===== src/rtl/alarm_pkg.sv =====
// alarm_pkg: shared definitions for the alarm melody player.
//   - state_e      : FSM state encoding (SNOOZE exists only with ALARM_SNOOZE_EN)
//   - NUM_NOTES    : melody length in notes
//   - HP_*         : note half-periods in clock cycles (0 = rest)
//   - is_active()  : true for states where the melody is sounding
// Configuration macro: ALARM_SNOOZE_EN adds the SNOOZE state.
package alarm_pkg;

    localparam int NUM_NOTES = 16;
    localparam int IDX_W     = 4;
    localparam int HP_W      = 16;
    // Wide enough to count note/gap lengths up to 2^20 cycles without wrapping.
    localparam int TIMER_W   = 21;

`ifdef ALARM_SNOOZE_EN
    typedef enum logic [1:0] {
        ST_IDLE   = 2'd0,
        ST_PLAY   = 2'd1,
        ST_GAP    = 2'd2,
        ST_SNOOZE = 2'd3
    } state_e;
`else
    typedef enum logic [1:0] {
        ST_IDLE = 2'd0,
        ST_PLAY = 2'd1,
        ST_GAP  = 2'd2
    } state_e;
`endif

    localparam logic [HP_W-1:0] HP_REST = 16'd0;
    localparam logic [HP_W-1:0] HP_C    = 16'd3;
    localparam logic [HP_W-1:0] HP_D    = 16'd4;
    localparam logic [HP_W-1:0] HP_E    = 16'd5;
    localparam logic [HP_W-1:0] HP_F    = 16'd6;
    localparam logic [HP_W-1:0] HP_G    = 16'd7;
    localparam logic [HP_W-1:0] HP_A    = 16'd8;

    function automatic logic is_active(input state_e s);
        return (s == ST_PLAY) || (s == ST_GAP);
    endfunction

endpackage


===== src/rtl/note_rom.sv =====
// note_rom: combinational melody table.
//   idx         in  4  melody note index
//   half_period out 16 tone half-period in clock cycles, 0 for a rest
module note_rom
    import alarm_pkg::*;
(
    input  logic [IDX_W-1:0] idx,
    output logic [HP_W-1:0]  half_period
);

    always_comb begin
        half_period = HP_REST;
        case (idx)
            4'd0:  half_period = HP_C;
            4'd1:  half_period = HP_E;
            4'd2:  half_period = HP_G;
            4'd3:  half_period = HP_REST;
            4'd4:  half_period = HP_G;
            4'd5:  half_period = HP_E;
            4'd6:  half_period = HP_C;
            4'd7:  half_period = HP_D;
            4'd8:  half_period = HP_E;
            4'd9:  half_period = HP_F;
            4'd10: half_period = HP_G;
            4'd11: half_period = HP_REST;
            4'd12: half_period = HP_A;
            4'd13: half_period = HP_G;
            4'd14: half_period = HP_E;
            4'd15: half_period = HP_C;
            default: half_period = HP_REST;
        endcase
    end

endmodule


===== src/rtl/alarm_player.sv =====
// alarm_player: plays a 16-note square-wave melody while the alarm rings.
//   newclk   in  1  clock, all logic on its rising edge
//   rst      in  1  synchronous active-high reset
//   do_in    in  1  ring request level ("do"), high while ringing
//   stop     in  1  user stop switch, level-high
//   snooze   in  1  snooze request (only used with ALARM_SNOOZE_EN)
//   buzzer   out 1  square-wave tone
//   playing  out 1  high in PLAY and GAP
//   note_idx out 4  current melody note
//   done     out 1  one-cycle pulse on auto-stop after MAX_LOOPS passes
// Configuration macro: ALARM_SNOOZE_EN enables the SNOOZE state.
module alarm_player
    import alarm_pkg::*;
#(
    parameter int NOTE_TICKS   = 250,
    parameter int GAP_TICKS    = 25,
    parameter int MAX_LOOPS    = 4,
    parameter int SNOOZE_TICKS = 5000
) (
    input  logic             newclk,
    input  logic             rst,
    input  logic             do_in,
    input  logic             stop,
    input  logic             snooze,
    output logic             buzzer,
    output logic             playing,
    output logic [IDX_W-1:0] note_idx,
    output logic             done
);

    localparam int LOOP_W = $clog2(MAX_LOOPS + 1);

    state_e                  state_q, state_d;
    logic                    do_q;
    logic [TIMER_W-1:0]      tick_q, tick_d;
    logic [HP_W-1:0]         tone_q, tone_d;
    logic                    buzzer_q, buzzer_d;
    logic                    playing_q, playing_d;
    logic [IDX_W-1:0]        note_idx_q, note_idx_d;
    logic [LOOP_W-1:0]       loop_q, loop_d;
    logic [LOOP_W-1:0]       loop_next;
    logic                    done_q, done_d;
    logic [HP_W-1:0]         half_period;
    logic                    start;
    logic                    abort;

`ifdef ALARM_SNOOZE_EN
    localparam int SNZ_W = $clog2(SNOOZE_TICKS + 1);
    logic [SNZ_W-1:0]        snz_q, snz_d;
`else
    // The snooze input has no function in this build.
    logic                    snooze_unused;
    assign snooze_unused = snooze;
`endif

    note_rom u_note_rom (
        .idx         (note_idx_q),
        .half_period (half_period)
    );

    // do_q holds last cycle's ring level, so a rising ring edge is a start.
    assign start     = do_in & ~do_q;
    assign abort     = stop | ~do_in;
    assign loop_next = loop_q + LOOP_W'(1);

    // Next-state and output computation; every output is registered below.
    always_comb begin
        state_d    = state_q;
        tick_d     = tick_q;
        tone_d     = tone_q;
        buzzer_d   = buzzer_q;
        note_idx_d = note_idx_q;
        loop_d     = loop_q;
        done_d     = 1'b0;
`ifdef ALARM_SNOOZE_EN
        snz_d      = snz_q;
`endif
        case (state_q)
            ST_IDLE: begin
                // stop asserted together with the ring edge keeps us idle
                if (start && !stop) begin
                    state_d    = ST_PLAY;
                    note_idx_d = '0;
                    loop_d     = '0;
                    tick_d     = '0;
                    tone_d     = '0;
                    buzzer_d   = 1'b0;
                end
            end
            ST_PLAY: begin
                if (abort) begin
                    state_d  = ST_IDLE;
                    buzzer_d = 1'b0;
`ifdef ALARM_SNOOZE_EN
                end else if (snooze) begin
                    state_d  = ST_SNOOZE;
                    buzzer_d = 1'b0;
                    snz_d    = '0;
`endif
                end else if (tick_q == TIMER_W'(NOTE_TICKS - 1)) begin
                    state_d  = ST_GAP;
                    tick_d   = '0;
                    tone_d   = '0;
                    buzzer_d = 1'b0;
                end else begin
                    tick_d = tick_q + TIMER_W'(1);
                    // A rest note keeps the tone generator parked at zero.
                    if (half_period == HP_REST) begin
                        buzzer_d = 1'b0;
                        tone_d   = '0;
                    end else if (tone_q == half_period - HP_W'(1)) begin
                        buzzer_d = ~buzzer_q;
                        tone_d   = '0;
                    end else begin
                        tone_d = tone_q + HP_W'(1);
                    end
                end
            end
            ST_GAP: begin
                if (abort) begin
                    state_d  = ST_IDLE;
                    buzzer_d = 1'b0;
`ifdef ALARM_SNOOZE_EN
                end else if (snooze) begin
                    state_d  = ST_SNOOZE;
                    buzzer_d = 1'b0;
                    snz_d    = '0;
`endif
                end else if (tick_q == TIMER_W'(GAP_TICKS - 1)) begin
                    tick_d   = '0;
                    tone_d   = '0;
                    buzzer_d = 1'b0;
                    if (note_idx_q == IDX_W'(NUM_NOTES - 1)) begin
                        note_idx_d = '0;
                        loop_d     = loop_next;
                        if (loop_next == LOOP_W'(MAX_LOOPS)) begin
                            state_d = ST_IDLE;
                            done_d  = 1'b1;
                        end else begin
                            state_d = ST_PLAY;
                        end
                    end else begin
                        note_idx_d = note_idx_q + IDX_W'(1);
                        state_d    = ST_PLAY;
                    end
                end else begin
                    tick_d = tick_q + TIMER_W'(1);
                end
            end
`ifdef ALARM_SNOOZE_EN
            ST_SNOOZE: begin
                // Snooze restarts the melody from the top but keeps the pass count.
                if (abort) begin
                    state_d = ST_IDLE;
                end else if (snz_q == SNZ_W'(SNOOZE_TICKS - 1)) begin
                    state_d    = ST_PLAY;
                    note_idx_d = '0;
                    tick_d     = '0;
                    tone_d     = '0;
                    buzzer_d   = 1'b0;
                end else begin
                    snz_d = snz_q + SNZ_W'(1);
                end
            end
`endif
            default: begin
                state_d  = ST_IDLE;
                buzzer_d = 1'b0;
            end
        endcase
        playing_d = is_active(state_d);
    end

    // State register; reset overrides every other input.
    always_ff @(posedge newclk) begin
        if (rst) begin
            state_q    <= ST_IDLE;
            do_q       <= 1'b0;
            tick_q     <= '0;
            tone_q     <= '0;
            buzzer_q   <= 1'b0;
            playing_q  <= 1'b0;
            note_idx_q <= '0;
            loop_q     <= '0;
            done_q     <= 1'b0;
`ifdef ALARM_SNOOZE_EN
            snz_q      <= '0;
`endif
        end else begin
            state_q    <= state_d;
            do_q       <= do_in;
            tick_q     <= tick_d;
            tone_q     <= tone_d;
            buzzer_q   <= buzzer_d;
            playing_q  <= playing_d;
            note_idx_q <= note_idx_d;
            loop_q     <= loop_d;
            done_q     <= done_d;
`ifdef ALARM_SNOOZE_EN
            snz_q      <= snz_d;
`endif
        end
    end

    assign buzzer   = buzzer_q;
    assign playing  = playing_q;
    assign note_idx = note_idx_q;
    assign done     = done_q;

endmodule


===== config.mk =====
export PLATFORM = asap7
export DESIGN_NAME = alarm_player
export DESIGN_NICKNAME = d
export VERILOG_FILES = /design/src/rtl/alarm_pkg.sv /design/src/rtl/note_rom.sv /design/src/rtl/alarm_player.sv
export SDC_FILE = /design/constraint.sdc
export NUM_CORES = 1
export LEC_CHECK = 0
export BUFFER_PORTS_ARGS = -buffer_cell BUFx2_ASAP7_75t_R
export CAP_MARGIN = 20
export CORE_UTILIZATION = 45
export CORNER = BC
export DETAILED_ROUTE_END_ITERATION = 6
export PLACE_DENSITY = 0.66
export SLEW_MARGIN = 20
export SYNTH_ARGS = -nofsm -noshare
export SYNTH_HDL_FRONTEND = slang
export SYNTH_SLANG_ARGS = --single-unit

===== constraint.sdc =====
# times in ps, capacitances in fF
create_clock -name newclk -period 250 [get_ports newclk]
set_input_delay 62.5 -clock newclk [delete_from_list [all_inputs] [get_ports newclk]]
set_output_delay 62.5 -clock newclk [all_outputs]
set_load 10 [all_outputs]

==> results of run 1 <==
-- worst max path at each step --
stage                            from  slack, ps                      end  cells after the start
2_1_floorplan   state_q[1]$_SDFF_PP0_        -11  tick_q[19]$_SDFFE_PP0P_                      9
3_3_place_gp                     stop        0.7  tick_q[15]$_SDFFE_PP0P_                      9
3_5_place_dp   tick_q[6]$_SDFFE_PP0P_      -0.05  tick_q[20]$_SDFFE_PP0P_                      7
4_1_cts        tick_q[6]$_SDFFE_PP0P_          2  tick_q[20]$_SDFFE_PP0P_                      7
5_1_grt        tick_q[6]$_SDFFE_PP0P_         -1  tick_q[20]$_SDFFE_PP0P_                      7
6_report       tick_q[6]$_SDFFE_PP0P_          6  tick_q[20]$_SDFFE_PP0P_                      7
-- registers in the layout (all words and copies together), names as in the netlist --
| register | flops |
|---|---|
| note_idx | 4 |
| done | 1 |
| loop_q | 3 |
| tone_q | 16 |
| do_q | 1 |
| buzzer | 1 |
| tick_q | 21 |
| u_note_rom.half_period | 4 |
| playing | 1 |
| state_q | 2 |
-- cell families (layout without fill, tap and decap cells) --
kind of cell | after synthesis | after routing | share of synthesized area, %
flops | 54 | 54 | 37.5
buf+inv | 34 | 86 | 4.62
xor+xnor | 22 | 22 | 8.40
simple gates | 155 | 155 | 35.8
compound gates | 49 | 49 | 13.7
-- metal layers --
layer  GRT usage, %  wire (um)
M2             14.9        299
M3             13.0        340
M4             1.60         32
M5             1.29         11
M6                0          0
M7                0          0
-- final cells by class --
cell class	instances	area, um^2
tap	70	2.04
timing repair buffer	55	4.84
multi-input combinational	226	24.5
sequential	54	15.7
fill	482	41.5
inverter	23	1.05
clock buffer	8	1.15
-- power groups by stage --
stage                     sequential, uW  clock [uW]  combinational [uW]
after floorplan                      341           0                33.9
after global placement               341           0                42.4
after detailed placement             341           0                42.6
after CTS                            329         229                42.7
after global routing                 329         238                44.7
final                                329         227                42.7
-- stage by stage --
stage / cell area, um^2 / power (uW) / TNS [ps]
after global routing: 49.4 / 611 / -1.00
after CTS: 48.8 / 601 / 0
final: 49.4 / 598 / 0
after floorplan: 42.2 / 375 / -19.2
after detailed placement: 47.7 / 384 / -0.0535
after global placement: 47.7 / 384 / 0
-- layout by cell type, fill, tap and decap left out, types with 2 or more instances in the layout --
master and count:
DFFHQNx1 54, OR4x1 13, BUFx6f 3, AND3x1 19, AND4x1 8, AO21x1 9, NOR2x1 12, OAI21x1 13
AOI211x1 2, INVx2 3, NAND2x1 25, INVx1 20, BUFx2 15, OR5x1 11, AND2x2 21, XOR2x2 11
OA211x2 8, BUFx3 42, OR3x1 19, AOI21x1 10, AND5x1 6, OR2x2 13, AND5x2 2, XNOR2x2 11
AO32x2 2
-- worst max-delay path, delay by kind of cell, from the launching register on --
kind	cells	cell delay [ps]
flops	1	52
simple gates	6	161
xor+xnor	1	26
-- what timing repair did --
action,4_1_cts,5_1_grt
resized for setup,0,3
setup buffers,0,5
setup endpoints to repair,0,3
==> impl_metrics.toml, run 1 <==
[outcome]
status = "complete, no violations"

[power]
p_int_uw = 463
netSwitchingFraction_pct = 22.5
seq_power_share_pct = 55.0
powerDensity_mw_per_mm2 = 12100
power.leakage_uw = 0.0349
peakVddDrop_uv = 3410
clkPwrFrac_pct = 37.9
comb_power_share_pct = 7.1
power.switching_uw = 135

[routing]
drc = 0
antenna_left = 0
vias = 2916
dr.pass1.iters = 3
drt_iter0_markers = 84
drt-total-wl_um = 684
viasPerCell = 6.69
wl_per_cell_um = 1.57

[die]
start_util_pct = 46.2
dieWidth_um = 11.7
die_area_um2 = 136
fp-row-count = 35
coreArea_um2 = 90.8
die_y_um = 11.7
io_pins = 12

[critical_path]
start_kind = "flop"
crit_required_ps = 289
r2r-start = "tick_q[6]$_SDFFE_PP0P_"
rr_worst_depth = 7
crit_arrival_ps = 283
crit_path_end_kind = "flop"
r2r-end = "tick_q[20]$_SDFFE_PP0P_"
cp_slowest_cell = "DFFHQNx1"
worstPathMaxFanout = 5
crit_top_cell = "OR5x1"
critical_path_class = "reg2reg"
path_cells = "OR3x1 -> OR5x1 -> OR5x1 -> OR3x2 -> OR4x1 -> XOR2x2 -> AND2x2"
cpPeakStageDelay_ps = 52
r2r_slack_ps = 6

[timing]
slew-limit-headroom_pct = 83.4
hold_viol = 0
min_period_over_period_pct = 97.7
clock.fmax_ghz = 4.10
grt_setup_unrepaired = "true"
holdWs_ps = 31.1
fin_skew_ps = 4.97
worst_slack_ps = 5.83
tightest_slew_ps = 53.1
slew_viol_final = 0
setup_viol = 0
post-route-min-period_ps = 244

[synthesis]
ys_warn_count = 1
yosys-top-cells-area = "DFFHQNx1, NAND2x1, AND2x2"
synth.most_common_cell = "DFFHQNx1"
yosys.area.top_type = "DFFHQNx1"
netlist.area_leader.share_pct = 37.5
syn_area_um2 = 42.0
netlist_top_cells_count = "DFFHQNx1, NAND2x1, AND2x2, INVx1, OR3x1"
synth.avg_cell_area_um2 = 0.134
synth_cell_type_count = 32
synth-seq-cells = 54
synth_seq_area_share_pct = 37.5
netlist_instances = 314
ys_async_sr_fraction_pct = 0
synthesis.nets = 319
synth_flop_cell = "DFFHQNx1"

[grt]
grt_usage_pct = 6.35
overflow = 0
grt_max_degree = 22
grt_pass1_vias = 2742
grt_pass1_wl_um = 1170

[clock_network]
clk_pin_slew_ps = 37
clk_latency_ps = 44
cts_buffer_depth = 2
cts_inserted_buffers = 5
cts_tree = "done"
clock-sinks = 54
cts_root_buf = "BUFx2"
ctsHoldBuffers = 0
htreeDepth = 2

[place]
dp_slack_ps = -0.0535
hpwl_um = 517
io_buffers = 10
dp.cells = 423
gp_congestion = 0.558

[final_layout]
finalNonFillerCells = 436
nets = 370
antenna_cells = 0
drive_gt1_share_pct = 38.8
area_delta_synth_final_pct = 17.5
final_util_pct = 54.3

[worst_hold_path]
hold_depth = 2
min_path_type = "in2reg"
hold_path_startpoint = "do_in"
min_to = "do_q$_SDFF_PP0_"

[run]
drv_cap = 0
Note: power is estimated with default switching activity, not from simulation.
==> run 2, diff against run 1 <==
--- a/config.mk
+++ b/config.mk
@@ -8,8 +8,8 @@
 export BUFFER_PORTS_ARGS = -buffer_cell BUFx2_ASAP7_75t_R
 export CAP_MARGIN = 20
-export CORE_UTILIZATION = 45
+export CORE_UTILIZATION = 55
 export CORNER = BC
 export DETAILED_ROUTE_END_ITERATION = 6
-export PLACE_DENSITY = 0.66
+export PLACE_DENSITY = 0.77
 export SLEW_MARGIN = 20
 export SYNTH_ARGS = -nofsm -noshare
==> constraint.sdc (replaced) <==
# times in ps, capacitances in fF
create_clock -name newclk -period 250 [get_ports newclk]
set_input_delay 50 -clock newclk [delete_from_list [all_inputs] [get_ports newclk]]
set_output_delay 50 -clock newclk [all_outputs]
set_load 10 [all_outputs]
==> run 2 against run 1 <==
Critical path depth stayed put. Wire length is 1.0% lower. Die area is 15% lower. Register-to-register slack hardly changed. First-iteration DRC count is 9.5% lower. Global-route usage is 1.3 points higher. Non-clock buffer count is 5 lower. Largest cell class unchanged. Sequential power hardly changed. Sequential share of layout area is 0.38 points higher.
==> impl_metrics.toml, run 2 (synthesized netlist as in run 1, its figures left out) <==
[timing]
setup_viol = 0
slew-limit-headroom_pct = 83.3
post-route-min-period_ps = 244
grt_setup_unrepaired = "false"
worst_slack_ps = 5.91
fin_skew_ps = 6.13
tightest_slew_ps = 53.3
clock.fmax_ghz = 4.10
min_period_over_period_pct = 97.6
slew_viol_final = 0
hold_viol = 0

[critical_path]
crit_top_cell = "OR5x1"
crit_required_ps = 290
path_cells = "OR3x1 -> OR5x1 -> OR5x1 -> OR3x2 -> OR4x1 -> XOR2x2 -> AND2x2"
cpPeakStageDelay_ps = 48
cp_slowest_cell = "DFFHQNx1"
crit_path_end_kind = "flop"
worstPathMaxFanout = 3
critical_path_class = "reg2reg"
critPathBufInv = 0
crit_arrival_ps = 284
start_kind = "flop"
crit_family = "simple AND/OR/NAND/NOR gates"

[clock_network]
cts_inserted_buffers = 5
cts_tree = "done"
cts_buffer_depth = 2
clock-sinks = 54
clk_latency_ps = 45
clk_pin_slew_ps = 38
htreeDepth = 2
cts_root_buf = "BUFx2"

[die]
die_y_um = 10.7
die_area_um2 = 115
start_util_pct = 55.9
io_pins = 12
fp-row-count = 32
coreArea_um2 = 75.1
dieWidth_um = 10.7

[routing]
vias = 2954
viasPerCell = 6.95
drc = 0
dr.pass1.iters = 4
drt-total-wl_um = 677
antenna_left = 0
wl_per_cell_um = 1.59
drt_iter0_markers = 76

[final_layout]
multi_input_area_um2 = 24.5
nets = 365
ff_latch_area_um2 = 15.7
drive_gt1_share_pct = 37.7
layout_common_cells = "DFFHQNx1, BUFx3, NAND2x1"
layout_commonest_cell = "DFFHQNx1"
n_fill_cell = 387
largest_reg_flops = 21
top_register = "tick_q"
fin_area_um2 = 48.8
area_delta_synth_final_pct = 16.1
antenna_cells = 0
reg_top3 = "tick_q x21, tone_q x16"

[place]
io_buffers = 10
gp_congestion = 0.583
hpwl_um = 511
dp_slack_ps = -5.54
dpl_cell_area_um2 = 47.0

[grt]
overflow = 0
grt_max_degree = 18
grt_pass1_wl_um = 1160
grt_pass1_vias = 2816
grt_usage_pct = 7.62

[outcome]
status = "complete, no violations"

[run]
drv_cap = 0

[power]
powerDensity_mw_per_mm2 = 11800
p_total_uw = 573
peakVddDrop_uv = 4520
power.leakage_uw = 0.0341

[worst_hold_path]
min_path_type = "in2reg"
[run 2: area by class of cell]
| class | instances | area share (%) |
|---|---|---|
| inverters | 23 | 2.12 |
| clock inverters | 1 | 0.658 |
| repair buffers | 50 | 9.03 |
| clock buffers | 7 | 1.79 |
| well taps | 64 | 3.83 |
| multi-input cells | 226 | 50.3 |
| flip-flops and latches | 54 | 32.3 |
[run 2: stage by stage]
stage	utilization, %	hold slack (ps)	instances	setup TNS, ps
6_report	64.9	19.4	425	0
2_1_floorplan	-	37.9	314	-17.4
3_5_place_dp	62.6	45.9	412	-10.4
4_1_cts	64.8	19.7	424	0
3_3_place_gp	62.6	45.4	412	-4.24
5_1_grt	64.9	18.4	425	0
[run 2: metal layers]
| metal | global-route usage (%) | vias to the layer above | routed length (um) |
|---|---|---|---|
| M7 | 0 | - | 0 |
| M3 | 16.2 | 102 | 351 |
| M5 | 1.49 | 0 | 10 |
| M1 | - | 1208 | - |
| M2 | 17.4 | 1632 | 279 |
| M4 | 1.72 | 12 | 35 |
| M6 | 0 | 0 | 0 |
[run 2: what timing repair did]
item                                   4_1_cts  5_1_grt
setup endpoints to repair                    2        4
hold buffers                                 0        0
pin swaps                                    2        5
setup buffers                                4        1
gates resized for setup                      0        3
endpoints found under the hold margin        0        0
[run 2: power by group]
group / internal, uW / switching [uW] / leakage, uW
sequential: 326 / 2.48 / 0.00882
combinational: 18.2 / 23.1 / 0.0245
clock: 90.7 / 112 / 0.000811
total: 435 / 138 / 0.0341
[run 2: final timing paths]
path | start | end | slack (ps) | depth (start not counted)
hold reg to reg | loop_q[2]$_SDFFE_PP0P_ | loop_q[2]$_SDFFE_PP0P_ | 48 | 2
hold / removal | do_in | do_q$_SDFF_PP0_ | 19 | 2
setup / recovery | tick_q[6]$_SDFFE_PP0P_ | tick_q[20]$_SDFFE_PP0P_ | 6 | 7
setup reg to reg | tick_q[6]$_SDFFE_PP0P_ | tick_q[20]$_SDFFE_PP0P_ | 6 | 7
==> run 3, diff against run 2 <==
--- a/config.mk
+++ b/config.mk
@@ -7,9 +7,10 @@
 export LEC_CHECK = 0
 export BUFFER_PORTS_ARGS = -buffer_cell BUFx2_ASAP7_75t_R
-export CAP_MARGIN = 20
+export CAP_MARGIN = 10
 export CORE_UTILIZATION = 55
 export CORNER = BC
 export DETAILED_ROUTE_END_ITERATION = 6
 export PLACE_DENSITY = 0.77
+export SETUP_SLACK_MARGIN = 15.0
 export SLEW_MARGIN = 20
 export SYNTH_ARGS = -nofsm -noshare
--- a/constraint.sdc
+++ b/constraint.sdc
@@ -3,3 +3,3 @@
 set_input_delay 50 -clock newclk [delete_from_list [all_inputs] [get_ports newclk]]
 set_output_delay 50 -clock newclk [all_outputs]
-set_load 10 [all_outputs]
+set_load 1 [all_outputs]
==> run 3 against run 2 <==
Sequential share of layout area is 0.11 points lower. Die area stayed put. Via count increased by 1.5%. Non-clock buffer count rose by 9. Highest routed layer unchanged. Clock skew decreased by 0.36 ps. Utilization up 0.29 points. Final area grew 0.45%. Clock power shrank 29%.
==> impl_metrics.toml, run 3 (synthesized netlist as in run 1, its figures left out) <==
[die]
dieWidth_um = 10.7
io_pins = 12
die_area_um2 = 115
coreArea_um2 = 75.1
fp-row-count = 32
start_util_pct = 55.9
die_y_um = 10.7

[clock_network]
cts_inserted_buffers = 5
htreeDepth = 2
cts_tree = "done"
ctsHoldBuffers = 0
cts_buffer_depth = 2
clk_latency_ps = 44
cts_root_buf = "BUFx2"
clk_pin_slew_ps = 37
clock-sinks = 54

[power]
power.leakage_uw = 0.0349
p_total_uw = 514
powerDensity_mw_per_mm2 = 10500
peakVddDrop_uv = 3310

[final_layout]
drive_gt1_share_pct = 39.6
top_register = "tick_q"
layout_common_cells = "DFFHQNx1, BUFx3, NAND2x1"
final_util_pct = 65.2
largest_reg_flops = 21
antenna_cells = 0
ff_latch_area_um2 = 15.8
n_fill_cell = 386
layout_commonest_cell = "DFFHQNx1"
reg_top3 = "tick_q x21, tone_q x16"
finalNonFillerCells = 435
nets = 375
area_delta_synth_final_pct = 16.6
multi_input_area_um2 = 24.7

[critical_path]
r2r-start = "tick_q[8]$_SDFFE_PP0P_"
cp_slowest_cell = "DFFHQNx1"
worstPathMaxFanout = 7
critical_path_class = "reg2reg"
r2r_slack_ps = 9
path_cells = "AND4x1 -> AND5x2 -> AND3x1 -> AND4x2 -> AOI21x1 -> OR4x1 -> OA211x2"
crit_arrival_ps = 284
crit_required_ps = 292
start_kind = "flop"
r2r-end = "u_note_rom.half_period[0]$_DFF_P_"
crit_path_end_kind = "flop"
cpPeakStageDelay_ps = 48
rr_worst_depth = 7

[grt]
grt_usage_pct = 8.02
grt_pass1_wl_um = 1200
grt_max_degree = 16
grt_pass1_vias = 2758
overflow = 0

[worst_hold_path]
hold_path_startpoint = "rst"
min_to = "loop_q[2]$_SDFFE_PP0P_"
min_path_type = "in2reg"
hold_depth = 2

[routing]
drc = 0
vias = 2998
dr_wl_m4_um = 46
dr_wl_m3_um = 363
top_layer_used = "M5"
m2Wirelength_um = 289
dr.pass1.iters = 3
drt-total-wl_um = 710
viasPerCell = 6.89
drt_iter0_markers = 60
wl_per_cell_um = 1.63
antenna_left = 0

[place]
gp_congestion = 0.571
hpwl_um = 512
dp.cells = 411
io_buffers = 10

[timing]
slew_viol_final = 0
grt_setup_unrepaired = "true"
slew-limit-headroom_pct = 85.6
setup_viol = 0
fin_skew_ps = 5.77
holdWs_ps = 19.8
post-route-min-period_ps = 241
fin_tns_setup_ps = 0
min_period_over_period_pct = 96.5
tightest_slew_ps = 46.1
hold_viol = 0
clock.fmax_ghz = 4.15

[outcome]
status = "complete, no violations"

[run]
drv_cap = 0
## run 3: report_power, final
part	switching [uW]	internal, uW	total (uW)
registers	2.57	326	329
clock network	104	40.0	144
logic	22.8	18.6	41.4
## run 3: layer usage
layer	vias up	global-route usage, %
M1	1230	-
M2	1634	18.7
M3	124	16.7
M4	10	1.97
M5	0	1.57
M6	0	0
M7	-	0
## run 3: per-stage QoR
stage | setup WS, ps | cell area (um^2)
2_1_floorplan | -8.91 | 42.3
3_3_place_gp | 1.95 | 46.9
3_5_place_dp | 0.352 | 46.9
4_1_cts | 11.0 | 48.3
5_1_grt | 4.58 | 49.0
6_report | 8.76 | 49.0
## run 3: cell type report
class / count / area share (%)
Inverter: 23 / 2.11
Sequential cell: 54 / 32.2
Tap cell: 64 / 3.81
Multi-Input combinational cell: 227 / 50.4
Clock inverter: 1 / 0.149
Clock buffer: 7 / 1.04
Timing Repair Buffer: 59 / 10.4
## run 3: worst max path at each step
stage | from | end | slack (ps) | cells after the start
after floorplan | state_q[1]$_SDFF_PP0_ | tick_q[19]$_SDFFE_PP0P_ | -9 | 9
after global placement | stop | tick_q[19]$_SDFFE_PP0P_ | 2 | 8
after detailed placement | stop | tick_q[15]$_SDFFE_PP0P_ | 0.4 | 9
after CTS | tick_q[8]$_SDFFE_PP0P_ | u_note_rom.half_period[0]$_DFF_P_ | 11 | 7
after global routing | tick_q[12]$_SDFFE_PP0P_ | u_note_rom.half_period[0]$_DFF_P_ | 5 | 7
final | tick_q[8]$_SDFFE_PP0P_ | u_note_rom.half_period[0]$_DFF_P_ | 9 | 7
## run 3: what timing repair did
action / in CTS / in global routing
endpoints found under the setup margin: 16 / 12
setup buffers: 7 / 8
resized for setup: 4 / 0
pin swaps: 3 / 11
cloned: 1 / 0
## run 3: critical path: cells and delay by family (launching register included)
| kind | cells | cell delay (ps) |
|---|---|---|
| flops | 1 | 48 |
| compound gates | 2 | 47 |
| simple gates | 5 | 142 |
